File: src/rtl/video_stream_gen.sv
// Synthetic pixel-stream source: programmable frame/line timing with selectable
// test patterns, driving VSYNC/HSYNC/EN/Data toward the preprocessing ASIC input.
module video_stream_gen #(
  parameter int H_ACTIVE = 640,
  parameter int V_ACTIVE = 480,
  parameter int H_GAP    = 16,
  parameter int V_LEAD   = 8,
  parameter int V_TAIL   = 8,
  parameter int F_GAP    = 32,
  parameter int CW       = 16
) (
  input  logic       clk_sys,
  input  logic       reset_sys,
  input  logic       start,
  input  logic       stop,
  input  logic [7:0] frame_num,
  input  logic [1:0] pat_sel,
  input  logic [7:0] pat_val,
  output logic       OutVSYNC,
  output logic       OutHSYNC,
  output logic       OutEN,
  output logic [7:0] OutData,
  output logic       busy,
  output logic       frame_done,
  output logic [7:0] frame_cnt
);

  typedef enum logic [2:0] {
    ST_IDLE,
    ST_V_LEAD,
    ST_LINE,
    ST_H_GAP,
    ST_V_TAIL,
    ST_F_GAP
  } state_t;

  localparam logic [CW-1:0] H_LAST  = CW'(H_ACTIVE - 1);
  localparam logic [CW-1:0] V_LAST  = CW'(V_ACTIVE - 1);
  localparam logic [CW-1:0] HG_LAST = CW'(H_GAP - 1);
  localparam logic [CW-1:0] VL_LAST = CW'(V_LEAD - 1);
  localparam logic [CW-1:0] VT_LAST = CW'(V_TAIL - 1);
  localparam logic [CW-1:0] FG_LAST = CW'(F_GAP - 1);

  state_t        state;
  logic [CW-1:0] x, y, cnt;
  logic [7:0]    num_lat, val_lat;
  logic [1:0]    sel_lat;
  logic          stop_flag;
  logic          stop_hit;
  logic [7:0]    next_cnt;

  function automatic logic [7:0] pattern(input logic [CW-1:0] px, input logic [CW-1:0] py,
                                         input logic [1:0] sel, input logic [7:0] val);
    case (sel)
      2'd0:    pattern = px[7:0];
      2'd1:    pattern = py[7:0];
      2'd2:    pattern = (px[3] ^ py[3]) ? 8'hFF : 8'h00;
      default: pattern = val;
    endcase
  endfunction

  // A stop seen on the deciding edge itself counts as well as an earlier sticky one
  assign stop_hit = stop_flag | stop;
  assign next_cnt = frame_cnt + 8'd1;

  // Outputs are loaded with the values of the state being entered, so they are registered
  always_ff @(posedge clk_sys or negedge reset_sys) begin
    if (!reset_sys) begin
      state      <= ST_IDLE;
      x          <= '0;
      y          <= '0;
      cnt        <= '0;
      num_lat    <= '0;
      sel_lat    <= '0;
      val_lat    <= '0;
      stop_flag  <= 1'b0;
      OutVSYNC   <= 1'b0;
      OutHSYNC   <= 1'b0;
      OutEN      <= 1'b0;
      OutData    <= '0;
      busy       <= 1'b0;
      frame_done <= 1'b0;
      frame_cnt  <= '0;
    end else begin
      frame_done <= 1'b0;
      if (state != ST_IDLE && stop) stop_flag <= 1'b1;
      case (state)
        ST_IDLE: begin
          if (start) begin
            num_lat   <= frame_num;
            sel_lat   <= pat_sel;
            val_lat   <= pat_val;
            frame_cnt <= '0;
            cnt       <= '0;
            OutVSYNC  <= 1'b1;
            busy      <= 1'b1;
            state     <= ST_V_LEAD;
          end
        end
        ST_V_LEAD: begin
          if (cnt == VL_LAST) begin
            x        <= '0;
            y        <= '0;
            OutHSYNC <= 1'b1;
            OutEN    <= 1'b1;
            OutData  <= pattern('0, '0, sel_lat, val_lat);
            state    <= ST_LINE;
          end else begin
            cnt <= cnt + 1'b1;
          end
        end
        ST_LINE: begin
          if (x == H_LAST) begin
            OutHSYNC <= 1'b0;
            OutEN    <= 1'b0;
            OutData  <= '0;
            cnt      <= '0;
            state    <= (y == V_LAST) ? ST_V_TAIL : ST_H_GAP;
          end else begin
            x       <= x + 1'b1;
            OutData <= pattern(x + 1'b1, y, sel_lat, val_lat);
          end
        end
        ST_H_GAP: begin
          if (cnt == HG_LAST) begin
            x        <= '0;
            y        <= y + 1'b1;
            OutHSYNC <= 1'b1;
            OutEN    <= 1'b1;
            OutData  <= pattern('0, y + 1'b1, sel_lat, val_lat);
            state    <= ST_LINE;
          end else begin
            cnt <= cnt + 1'b1;
          end
        end
        ST_V_TAIL: begin
          if (cnt == VT_LAST) begin
            OutVSYNC   <= 1'b0;
            frame_done <= 1'b1;
            frame_cnt  <= next_cnt;
            cnt        <= '0;
            if (stop_hit || (num_lat != 8'd0 && next_cnt == num_lat)) begin
              busy      <= 1'b0;
              stop_flag <= 1'b0;
              state     <= ST_IDLE;
            end else begin
              state <= ST_F_GAP;
            end
          end else begin
            cnt <= cnt + 1'b1;
          end
        end
        ST_F_GAP: begin
          if (cnt == FG_LAST) begin
            cnt <= '0;
            if (stop_hit) begin
              busy      <= 1'b0;
              stop_flag <= 1'b0;
              state     <= ST_IDLE;
            end else begin
              sel_lat  <= pat_sel;
              val_lat  <= pat_val;
              OutVSYNC <= 1'b1;
              state    <= ST_V_LEAD;
            end
          end else begin
            cnt <= cnt + 1'b1;
          end
        end
        default: state <= ST_IDLE;
      endcase
    end
  end

endmodule

File: config.mk
export PLATFORM = ihp-sg13g2
export DESIGN_NAME = video_stream_gen
export DESIGN_NICKNAME = d
export VERILOG_FILES = /design/src/rtl/video_stream_gen.sv
export SDC_FILE = /design/constraint.sdc
export NUM_CORES = 1
export LEC_CHECK = 0
export BUFFER_PORTS_ARGS = -buffer_cell sg13g2_buf_4
export CORE_AREA = 17 17 163 166
export CTS_CLUSTER_DIAMETER = 200
export DETAILED_ROUTE_END_ITERATION = 12
export DIE_AREA = 0 0 180 183
export PLACE_DENSITY = 0.79
export SLEW_MARGIN = 10
export SYNTH_ARGS = -nofsm -noshare
export SYNTH_HDL_FRONTEND = slang
export SYNTH_SLANG_ARGS = --single-unit
File: constraint.sdc
create_clock -name clk_sys -period 2.6 [get_ports clk_sys]
set_input_delay 0.39 -clock clk_sys [delete_from_list [all_inputs] [get_ports clk_sys]]
set_output_delay 0.39 -clock clk_sys [all_outputs]
set_load 0.005 [all_outputs]
Word level (Yosys, flattened, before mapping). Index checks and enable logic that the tools add are counted. W data, S select, Z words.

Register bits after elaboration: 90. Bits of input ports: 22. Output and inout bits: 21. Word-level logic and storage cells: 135.

$add $sub $neg: 4. Equality and inequality tests: 25. Muxes and demuxes: 65. Bitwise logic cells: 2. Reduce and logical (&&, ||, !) cells: 25.

Operators with widths (number): $mux W16 (10); $pmux W16 S6 (1); $mux W8 (11); $pmux W8 S3 (3); $add A16 B1 Y16 const B (3); $pmux W16 S3 (1); $pmux W16 S2 (1); $pmux W8 S2 (2); $mux W3 (8); $ne A2 B2 Y1 const B (12); $mux W1 (19); $pmux W3 S6 (1); $eq A16 B10 Y1 const B (1); $eq A16 B3 Y1 const B (1); $eq A16 B4 Y1 const B (1); $eq A16 B5 Y1 const B (1); $eq A16 B9 Y1 const B (1); $reduce_and A4 Y1 (3); $reduce_and A6 Y1 (2); $reduce_and A5 Y1 (2); $pmux W1 S3 (3); $reduce_and A3 Y1 (3); $reduce_bool A3 Y1 (3); $add A8 B1 Y8 const B (1); other kinds (20) (27).

Longest topological paths before layout. Gate-level depths: netlist of run 1.

Word-level depth: 7. Gate-level depth with buffers: 10.

Worst setup path before layout of run 1. Ideal clock, no wire load.

Kind: register to register. Start point: reg x[1]. End point: reg x[9]. Setup time: 129 ps. Arrival time: 1292 ps. Path slack: 1179 ps. Cell stages (with the launch flop): 11. Period minus slack after synthesis: 1421 ps. Path through: dfrbpq_1 > buf_16 > nand4_1 > or2_2 > buf_1 > o21ai_1 > a21o_1 > buf_2 > buf_2 > o21ai_1 > o21ai_1.

Longest elaborated chain between the ends: 3. Elaborated cells between the ends (all ways): 6. Classes of those cells: add/sub: 1; eq/ne: 2; mux: 2; reduce/logical: 1.

Ends and longest elaborated chain: start, declared (RTL line 45) `logic [CW-1:0] x, y, cnt;`; start signal, assigned (RTL line 120) `x <= x + 1'b1;`; $add A16 B1 Y16 or $eq A16 B10 Y1 (tied branches); $mux W16 or $ne A2 B2 Y1 (tied branches); $pmux W16 S3 or $reduce_and A4 Y1 (tied branches).

Parallel ways exist; a longest one is shown, timed or not. The select of a mux whose other input is x is not followed. A chain may end at the register's enable or synchronous reset.

Worst setup path after layout of run 1.
Start point: reg state[2]. End point: reg OutData[6].

Longest elaborated chain between the ends: 3. Elaborated cells between the ends (all ways): 8. Classes of those cells: eq/ne: 5; mux: 1; reduce/logical: 2.

Ends and longest elaborated chain: start, declared (RTL line 44) `state_t state;`; start signal, assigned (RTL line 118) `state <= (y == V_LAST) ? ST_V_TAIL : ST_H_GAP;`; $eq A3 B2 Y1 or $eq A3 B1 Y1 (tied branches) (RTL line 87) `case (state)`; $ne A2 B2 Y1 (no source line) or $reduce_bool A3 Y1 (tied branches); $reduce_and A3 Y1 (no source line); end signal, assigned (RTL line 106) `OutData <= pattern('0, '0, sel_lat, val_lat);`; end signal, assigned (RTL line 121) `OutData <= pattern(x + 1'b1, y, sel_lat, val_lat);`; end signal, assigned (RTL line 130) `OutData <= pattern('0, y + 1'b1, sel_lat, val_lat);`; end, declared (RTL line 22) `output logic [7:0] OutData,`.

Parallel ways exist; a longest one is shown, timed or not.

==> impl_results.md, run 1 <==
- Post-synthesis sequential area ratio: 0.424
- # Taps: 0
- Via count: 5250
- Main flop type after synthesis: dfrbpq_1
- Drt via density: 7.08
- Pwr dens: 423 nW/µm²
- Violated checks: max-fanout violations
- Tot GR Track Use: 0.0845
- Setup crit end kind: register
- Area Overhead vs Synth: 11.0%
- Avg Cell Area, Syn: 15.2 µm²
- Power, Total: 0.00489 W
- Leading cell type in the layout, fill and taps excluded: dfrbpq_1
- Fin. max-slew vios: 0
- RSZ-0062 raised after global routing: no
- Grt total ovfl: 0
- Setup violations, final: 0
- Fraction of layout cells with a size suffix above 1: 0.0957
- Worst-path clk slew: 30 ps
- Worst hold slack: 283 ps
- Initial Util: 0.498
- Layout fillers: 1116
- Crit-path most repeated cell: o21ai_1
- Worst setup path category: reg2reg
- Detailed router's first-iteration violation count: 497
- Hold_buf cts: 0
- Post_cts resized: 0
- WL final: 20100 µm
- DRC errors left: 0
- Outcome: finished with violations
- Post-synthesis register bit count: 90
- Largest stage delay on the critical path: 320 ps
- I/O pin cnt: 43
- Max layer used: Metal5
- Post-synthesis instance total: 685
- Sum Neg Setup Slack: 0 ps
- Post-Syn Area: 10400 µm²
- Leak: 660 nW
- Metal4 wire length: 1080 µm
- Pre-Repair DR Iteration Count: 4
- Net Count, Synth: 707
- Worst path cell trace: or2_1 > nor2_1 > buf_2 > o21ai_1 > buf_1 > a21oi_1 > a221oi_1 > o21ai_1
- H-tree levels: 4
- Rows: 38
- VDD IR max: 16200 µV
- Core ar.: 20900 µm²
- Die area: 32900 µm²
- Clock tree buffer depth: 2
- Chip Height: 183 µm
- First-pass GRT wire length: 33000 µm
- Latest clock arrival within the worst-skew pair: 300 ps
- Ys Warns: 1
- Total CTS buffers: 17
- Routed len/inst: 27.0 µm
- Post-synth top area share: 0.424
- Routed Metal2 length: 10300 µm
- Clock root cell: buf_8
- Maximum fanout along the worst path: 8
- Crit path arrival time: 1950 ps
- Slew headroom: 0.833
- Period utilisation layout: 0.686
- Antenna cells: 0
- Final hold violation count: 0
- Worst EP required: 2770 ps
- Most frequent cells in the layout: dfrbpq_1 (90), o21ai_1 (84), nor2_1 (56)
- Antenna viol nets, final: 0
- Die X: 180 µm
- Synth cell types: 34
- Final Wtd Congestion: 0.506
- Worst slew pin tran: 418 ps
- Max-fanout violation count: 1
- Setup Skew: 5.75 ps
- Number of nets in the layout: 760
- Metal3 wire len: 8630 µm
- Worst Hold Class: in2reg
- Post-DP HPWL: 15300 µm
- Setup Fix Bufs, Post-CTS: 0
- Max cap viols: 0
- CP max stage cell: nor2_1
- TritonCTS Sinks: 90
- Ranking of synthesized cells by area: dfrbpq_1 (42%), o21ai_1 (7.3%), mux2_1 (4.2%)
- Vias in the first global route: 5098
- Port Buffer Count: 42
- Nature of the critical path startpoint: register
- Leading area contributor after synthesis: dfrbpq_1
- Maximum clock rate: 561 MHz
- Initial antenna violation count: 0
- Largest net degree at the start of global routing: 17
- CTS tree: built
- Minimum clock period: 1780 ps
-- area by class of cell --
type / instances / area, µm² / area share
clock buffers: 17 / 749 / 0.0649
clock inverters: 6 / 32.7 / 0.00283
inverters: 24 / 131 / 0.0113
multi-input cells: 513 / 5260 / 0.455
flip-flops and latches: 90 / 4410 / 0.382
repair buffers: 92 / 974 / 0.0843
-- layer usage --
metal	GRT usage	vias up
Metal3	0.126	241
Metal2	0.224	2425
Metal4	0	2
Metal5	0	-
Metal1	-	2582
-- flip-flops by register name (all words and copies together), names as in the netlist --
register / count
OutData: 8
OutEN: 1
OutVSYNC: 1
busy: 1
cnt: 16
frame_cnt: 8
frame_done: 1
num_lat: 8
sel_lat: 2
state: 3
stop_flag: 1
val_lat: 8
x: 16
y: 16
-- critical path: cells and delay by family (launching register included) --
family,cells,cell delay [ps]
buffers and inverters,2,400
AO/OA/AOI/OAI,4,510
AND/OR/NAND/NOR,2,540
flip-flops,1,200
-- logic make-up after synthesis --
group | share of synthesized area
and+or+nand+nor | 0.263
AOI/OAI and AO/OA | 0.164
muxes | 0.0419
xor gates and xnor gates | 0.0363
buffers and inverters | 0.0710
DFF | 0.424
-- stage by stage --
stage | util | worst slack [ps] | instances | cell area (µm²)
after floorplan | - | 1180 | 685 | 10400
after detailed placement | 0.516 | 854 | 719 | 10800
after CTS | 0.553 | 851 | 742 | 11600
final | 0.553 | 816 | 742 | 11600
after global placement | 0.516 | 940 | 719 | 10800
after global routing | 0.553 | 671 | 742 | 11600
-- cells in the mapped netlist, types with 2 or more instances --
| library cell | number |
|---|---|
| a21o_1 | 28 |
| a21oi_1 | 42 |
| a21oi_2 | 2 |
| a221oi_1 | 11 |
| a22oi_1 | 2 |
| and2_1 | 19 |
| and3_1 | 7 |
| and4_1 | 4 |
| buf_1 | 43 |
| buf_16 | 4 |
| buf_2 | 10 |
| dfrbpq_1 | 90 |
| inv_1 | 24 |
| mux2_1 | 24 |
| nand2_1 | 52 |
| nand2b_1 | 17 |
| nand3_1 | 38 |
| nand3b_1 | 6 |
| nand4_1 | 19 |
| nor2_1 | 56 |
| nor2b_1 | 9 |
| nor3_1 | 26 |
| nor4_1 | 10 |
| nor4_2 | 6 |
| o21ai_1 | 84 |
| or2_1 | 10 |
| or3_1 | 6 |
| or4_1 | 6 |
| xnor2_1 | 20 |
| xor2_1 | 6 |
-- power by group --
group          internal (W)  switching, W
Sequential          0.00225      0.000147
Clock              0.000927      0.000434
Combinational      0.000495      0.000635
-- worst paths after layout --
| check | start | to | slack [ps] | cells past startpoint |
|---|---|---|---|---|
| hold reg to reg | OutData[4]$_DFFE_PN0P_ | OutData[4]$_DFFE_PN0P_ | 310 | 2 |
| hold / removal | pat_val[4] | val_lat[4]$_DFFE_PN0P_ | 280 | 2 |
| setup reg to reg | state[2]$_DFFE_PN0P_ | OutData[6]$_DFFE_PN0P_ | 820 | 8 |
| max in group asynchronous | reset_sys | y[2]$_DFFE_PN0P_ | 1610 | 4 |
| min in group asynchronous | reset_sys | x[3]$_DFFE_PN0P_ | 510 | 2 |
| setup / recovery | state[2]$_DFFE_PN0P_ | OutData[6]$_DFFE_PN0P_ | 820 | 8 |
No activity file was read; power rests on OpenSTA's default activity.
==> run 2: changes to the inputs <==
--- a/config.mk
+++ b/config.mk
@@ -10,7 +10,7 @@
 export CTS_CLUSTER_DIAMETER = 200
 export DETAILED_ROUTE_END_ITERATION = 12
 export DIE_AREA = 0 0 180 183
-export PLACE_DENSITY = 0.79
+export PLACE_DENSITY = 0.82
 export SLEW_MARGIN = 10
 export SYNTH_ARGS = -nofsm -noshare
 export SYNTH_HDL_FRONTEND = slang
==> constraint.sdc (replaced) <==
create_clock -name clk_sys -period 1.5 [get_ports clk_sys]
set_input_delay 0.225 -clock clk_sys [delete_from_list [all_inputs] [get_ports clk_sys]]
set_output_delay 0.225 -clock clk_sys [all_outputs]
set_load 0.005 [all_outputs]
==> run 2 against run 1 <==
The flow still finishes with violations (max-fanout violations). Global-route usage decreased by 0.098 points. Die area unchanged. Critical path depth down 1. Final cell count rose by 9.3%. Largest power group unchanged. Hold slack got worse by 170 ps. Combinational power increased by 89%. Clock skew is 13 ps higher. First-iteration DRC count decreased by 8.0%. Cell area is 5.9% higher. Setup slack got worse by 790 ps. Clock power is 72% higher. Highest routed layer unchanged. Power up 77%.
==> impl_results.md, run 2 (synthesis results as in run 1) <==
- Outcome: finished with violations
- Violated checks: max-fanout violations
- Leak: 634 nW (-3.9%)
- Grt total ovfl: 0 (unchanged)
- Period utilisation layout: 0.981 (+0.295)
- Largest net degree at the start of global routing: 17 (unchanged)
- Slew headroom: 0.873 (+0.0397)
- Final Util: 0.585 (+0.0325)
- Clock tree buffer depth: 2 (unchanged)
- H-tree levels: 4 (unchanged)
- Crit-path most repeated cell: o21ai_1
- Initial antenna violation count: 0 (unchanged)
- Nature of the critical path startpoint: register
- Antenna cells: 0 (unchanged)
- First-pass GRT wire length: 33200 µm (+0.83%)
- Latest clock arrival within the worst-skew pair: 300 ps (about the same)
- Non-Filler Instances: 811 (+9.3%)
- Worst Hold Class: in2reg
- Die X: 180 µm (unchanged)
- Final hold violation count: 0 (unchanged)
- Pwr dens: 708 nW/µm² (+67%)
- Setup ws final: 28.7 ps (-787 ps)
- Number of nets in the layout: 829 (+9.1%)
- Setup Skew: 19.2 ps (+13.4 ps)
- Via count: 5578 (+6.2%)
- Max-fanout violation count: 1 (unchanged)
- Minimum clock period: 1470 ps (-313 ps)
- Most frequent cells in the layout: buf_1 (92), dfrbpq_1 (86), o21ai_1 (84)
- TritonCTS Sinks: 90 (unchanged)
- Port Buffer Count: 42 (unchanged)
- Drt via density: 6.88 (-2.8%)
- Routed len/inst: 25.8 µm (-4.4%)
- Detailed router's first-iteration violation count: 457 (-8.0%)
- Worst EP required: 1680 ps (-1090 ps)
- WL final: 21000 µm (+4.5%)
- Setup violations, final: 0 (unchanged)
- Largest stage delay on the critical path: 300 ps (-20 ps)
- Tot GR Track Use: 0.0835 (-0.000978)
- Post-DP HPWL: 15700 µm (+2.5%)
- CP max stage cell: or4_1
- DRC errors left: 0 (unchanged)
- Pre-CTS WS: -9.28 ps (-863 ps)
- Max cap viols: 0 (unchanged)
- Pre-Repair DR Iteration Count: 4 (unchanged)
- I/O pin cnt: 43 (unchanged)
- Core ar.: 20900 µm² (unchanged)
- Crit path arrival time: 1650 ps (-300 ps)
- Worst path cell trace: or4_1 > nor3_2 > nand3_1 > a21o_2 > buf_2 > o21ai_1 > o21ai_1
- VDD IR max: 11700 µV (-28%)
- Sum Neg Setup Slack: 0 ps (unchanged)
- Power, Total: 0.00866 W (+77%)
- Fraction of layout cells with a size suffix above 1: 0.138 (+0.0424)
- Rows: 38 (unchanged)
- Placed Instances: 757 (+5.3%)
- Chip Height: 183 µm (unchanged)
- Maximum clock rate: 680 MHz (+21%)
- RSZ-0062 raised after global routing: yes
- Final Wtd Congestion: 0.488 (-3.4%)
- Worst slew pin tran: 318 ps (-99.6 ps)
- Clock root cell: buf_8
- Area Overhead vs Synth: 17.6%
- Worst-path clk slew: 30 ps (about the same)
- Hold_buf cts: 0 (unchanged)
- CTS tree: built
- Largest regs: cnt (16), x (16), y (16)
- Fin. max-slew vios: 0 (unchanged)
- Die area: 32900 µm² (unchanged)
- Worst path top cell family by delay: simple AND/OR/NAND/NOR gates
- WP buf/inv: 1 (-1)
- Antenna viol nets, final: 0 (unchanged)
- Vias in the first global route: 5256 (+3.1%)
- Leading cell type in the layout, fill and taps excluded: buf_1
- Worst setup path category: reg2reg
- Setup crit end kind: register
- # Taps: 0 (unchanged)
- Total CTS buffers: 17 (unchanged)
- Maximum fanout along the worst path: 8 (unchanged)
- Initial Util: 0.498 (unchanged)
==> run 2: final timing paths <==
kind / from / endpoint / slack (ps) / cells after the start
worst min-delay path: pat_val[3] / val_lat[3]$_DFFE_PN0P_ / 120 / 2
worst max-delay path: cnt[10]$_DFFE_PN0P_ / x[2]$_DFFE_PN0P_ / 30 / 7
min in group asynchronous: reset_sys / x[15]$_DFFE_PN0P_ / 150 / 1
worst min register to register: OutData[4]$_DFFE_PN0P_ / OutData[4]$_DFFE_PN0P_ / 300 / 2
worst max register to register: cnt[10]$_DFFE_PN0P_ / x[2]$_DFFE_PN0P_ / 30 / 7
max in group asynchronous: reset_sys / y[5]$_DFFE_PN0P_ / 840 / 3
==> run 2: layout make-up <==
class | instances | area, µm²
inverters | 24 | 131
clock buffers | 17 | 749
multi-input cells | 513 | 5310
clock inverters | 6 | 32.7
fillers | 1040 | 8660
repair buffers | 161 | 1590
flip-flops and latches | 90 | 4420
==> run 2: routing by layer <==
| metal | vias to the layer above | global-route usage | routed length, µm |
|---|---|---|---|
| Metal1 | 2727 | - | - |
| Metal2 | 2595 | 0.219 | 11100 |
| Metal3 | 249 | 0.126 | 8680 |
| Metal4 | 7 | 0.00124 | 1140 |
| Metal5 | - | 0 | 47 |
==> run 2: per-stage QoR <==
stage                     cell area [µm²]  hold slack [ps]
after floorplan                     10400              275
after global placement              11100              285
after detailed placement            11100              291
after CTS                           11900              100
after global routing                12200             69.8
final                               12200              117
==> run 2: where the power goes <==
| part | switching (W) | total, W | internal, W |
|---|---|---|---|
| clock | 0.000738 | 0.00234 | 0.00161 |
| sequential | 0.000272 | 0.00418 | 0.00390 |
| combinational | 0.00117 | 0.00214 | 0.000973 |
| total | 0.00218 | 0.00866 | 0.00648 |
==> run 2: repair_timing <==
action / CTS / global route
pin swaps: 1 / 24
gates resized for setup: 1 / 29
endpoints found under the setup margin: 6 / 66
setup buffers: 0 / 31
==> run 3: changes to the inputs <==
--- a/config.mk
+++ b/config.mk
@@ -10,7 +10,7 @@
 export CTS_CLUSTER_DIAMETER = 200
 export DETAILED_ROUTE_END_ITERATION = 12
 export DIE_AREA = 0 0 180 183
-export PLACE_DENSITY = 0.82
+export PLACE_DENSITY = 0.79
 export SLEW_MARGIN = 10
 export SYNTH_ARGS = -nofsm -noshare
 export SYNTH_HDL_FRONTEND = slang
==> constraint.sdc (replaced) <==
create_clock -name clk_sys -period 1.7 [get_ports clk_sys]
set_input_delay 0.255 -clock clk_sys [delete_from_list [all_inputs] [get_ports clk_sys]]
set_output_delay 0.255 -clock clk_sys [all_outputs]
set_load 0.005 [all_outputs]
==> run 3 against run 2 <==
The run still ends with max-fanout violations unresolved. Sequential share of layout area is 1.3 points higher. Global-route usage is 0.056 points higher. Maximum frequency is 7.4% lower. Hold slack better by 17 ps. Sequential power is 11% lower. Setup slack better by 82 ps. Clock skew is 9.8 ps higher. Combinational power is 18% lower. Wire length is 4.0% lower. Cell area is 3.6% lower. Final cell count is 4.9% lower. Largest cell class unchanged. Power is 13% lower.
==> impl_results.md, run 3 (synthesis results as in run 1) <==
- Number of nets in the layout: 789 (-4.8%)
- Sum Neg Setup Slack: 0 ps (unchanged)
- Minimum clock period: 1590 ps (+118 ps)
- Maximum clock rate: 629 MHz (-7.4%)
- Die area: 32900 µm² (unchanged)
- Detailed router's first-iteration violation count: 475 (+3.9%)
- Tot GR Track Use: 0.0841 (+0.000563)
- Worst flop-to-flop path startpoint: cnt[5]$_DFFE_PN0P_
- Chip Height: 183 µm (unchanged)
- WL final: 20100 µm (-4.0%)
- Worst-path clk slew: 30 ps (about the same)
- Area Overhead vs Synth: 13.4%
- Worst EP required: 1900 ps (+220 ps)
- Hold EP: sel_lat[0]$_DFFE_PN0P_
- Pre-Repair DR Iteration Count: 5 (+1)
- Worst setup path startpoint: cnt[5]$_DFFE_PN0P_
- Port Buffer Count: 42 (unchanged)
- Leading cell type in the layout, fill and taps excluded: dfrbpq_1
- Worst setup path category: reg2reg
- Clock tree buffer depth: 2 (unchanged)
- Area of the multi-input gates: 5260 µm² (-1.0%)
- TritonCTS Sinks: 90 (unchanged)
- # Taps: 0 (unchanged)
- Worst slew pin tran: 343 ps (+24.6 ps)
- Setup crit end kind: register
- Antenna viol nets, final: 0 (unchanged)
- Routed len/inst: 26.1 µm (+1.0%)
- Setup violations, final: 0 (unchanged)
- Max-fanout violation count: 1 (unchanged)
- H-tree levels: 4 (unchanged)
- Hold_buf cts: 0 (unchanged)
- Total CTS buffers: 17 (unchanged)
- Initial Util: 0.498 (unchanged)
- DP Area: 10900 µm² (-1.4%)
- Clock root cell: buf_8
- Most frequent cells in the layout: dfrbpq_1 (90), o21ai_1 (84), buf_1 (73)
- Worst path cell trace: or4_1 > nor3_2 > nand3_1 > a21o_1 > buf_1 > a21o_1 > a21o_1
- Antenna cells: 0 (unchanged)
- Fraction of layout cells with a size suffix above 1: 0.101 (-0.0369)
- Power, Total: 0.00753 W (-13%)
- Largest net degree at the start of global routing: 17 (unchanged)
- Latest clock arrival within the worst-skew pair: 310 ps (about the same)
- Crit-path most repeated cell: a21o_1
- Register-to-register setup slack: 110 ps (+80 ps)
- RR Endpoint: x[3]$_DFFE_PN0P_
- Leak: 639 nW (+0.78%)
- DRC errors left: 0 (unchanged)
- FF/Latch Area: 4410 µm² (-0.16%)
- First-pass GRT wire length: 32800 µm (-1.4%)
- Slew headroom: 0.863 (-0.00980)
- Hold Startpoint: pat_sel[0]
- Worst Hold Class: in2reg
- Largest regs: cnt (16), x (16), y (16)
- RSZ-0062 raised after global routing: no
- Setup Skew: 29.0 ps (+9.83 ps)
- Worst hold path depth: 2 (unchanged)
- Violated checks: max-fanout violations
- Die X: 180 µm (unchanged)
- Largest stage delay on the critical path: 320 ps (+20 ps)
- Vias in the first global route: 5024 (-4.4%)
- Post-route cell area: 11800 µm² (-3.6%)
- Final Wtd Congestion: 0.507 (+3.8%)
- NetSw: 0.00187 W (-14%)
- CP max stage cell: or4_1
- Maximum fanout along the worst path: 8 (unchanged)
- Nature of the critical path startpoint: register
- Outcome: finished with violations
- Rows: 38 (unchanged)
- Flop pwr share: 0.491 (+0.009)
- Layout fillers: 1130 (+8.7%)
- CTS tree: built
- Power Internal: 0.00565 W (-13%)
- Fin. max-slew vios: 0 (unchanged)
- R2R cell count: 7 (unchanged)
- Clock power share: 0.275 (+0.004)
- Post-DP HPWL: 15600 µm (-0.53%)
- Via count: 5285 (-5.3%)
- VDD IR max: 9320 µV (-20%)
- Gate power share: 0.233 (-0.014)
- Period utilisation layout: 0.935 (-0.0457)
- Drt via density: 6.85 (-0.34%)
- Crit path arrival time: 1790 ps (+140 ps)
- Final hold violation count: 0 (unchanged)
- Initial antenna violation count: 0 (unchanged)
- Core ar.: 20900 µm² (unchanged)
- I/O pin cnt: 43 (unchanged)
- Pwr dens: 638 nW/µm² (-9.9%)
- Grt total ovfl: 0 (unchanged)
- Sw frac: 0.249 (-0.00254)
- Max cap viols: 0 (unchanged)
run 3: cell count changes in the layout (fill, tap and decap cells not counted), moves of 3 or more:
cell	before	now
buf_4	46	43
buf_1	92	73
dfrbpq_2	4	0
dfrbpq_1	86	90
buf_2	20	4
run 3: worst max-delay path by stage:
| stage | end |
|---|---|
| floorplan | x[9]$_DFFE_PN0P_ |
| global placement | val_lat[7]$_DFFE_PN0P_ |
| detailed placement | cnt[1]$_DFFE_PN0P_ |
| CTS | cnt[1]$_DFFE_PN0P_ |
| global route | x[3]$_DFFE_PN0P_ |
| finish | x[3]$_DFFE_PN0P_ |
run 3: repair_timing:
action                                 CTS  global route
setup buffers                            0             9
endpoints found under the hold margin    0             0
setup endpoints to repair                0            45
gates resized for setup                  0             3
run 3: critical path, delay by kind of cell, from the launching register on:
family          cells  cell delay [ps]
simple gates        3              650
buf+inv             1              170
compound gates      3              440
flops               1              220
run 3: metrics by stage:
step	utilization	std cells	hold slack, ps	setup slack, ps
2_1_floorplan	-	685	275	279
3_3_place_gp	0.523	739	294	152
6_report	0.565	771	134	110
4_1_cts	0.561	762	124	44.7
5_1_grt	0.565	771	80.3	10.2
3_5_place_dp	0.523	739	294	61.1
run 3: routing by layer:
metal / vias up / GRT usage / wire, µm
Metal5: - / 0 / 9
Metal4: 2 / 0 / 969
Metal3: 204 / 0.122 / 8590
Metal2: 2428 / 0.228 / 10600
Metal1: 2651 / - / -
run 3: layout make-up:
class / instances / share of cell area
clock buffer: 17 / 0.0635
multi-input combinational: 513 / 0.446
timing repair buffer: 121 / 0.103
sequential: 90 / 0.374
inverter: 24 / 0.0111
clock inverter: 6 / 0.00277
run 3: power by group through the flow:
stage | sequential (W) | clock (W) | combinational (W)
6_report | 0.00370 | 0.00207 | 0.00176
5_1_grt | 0.00375 | 0.00219 | 0.00194
4_1_cts | 0.00370 | 0.00211 | 0.00173
3_5_place_dp | 0.00372 | 0 | 0.00172
3_3_place_gp | 0.00370 | 0 | 0.00167
2_1_floorplan | 0.00360 | 0 | 0.00130
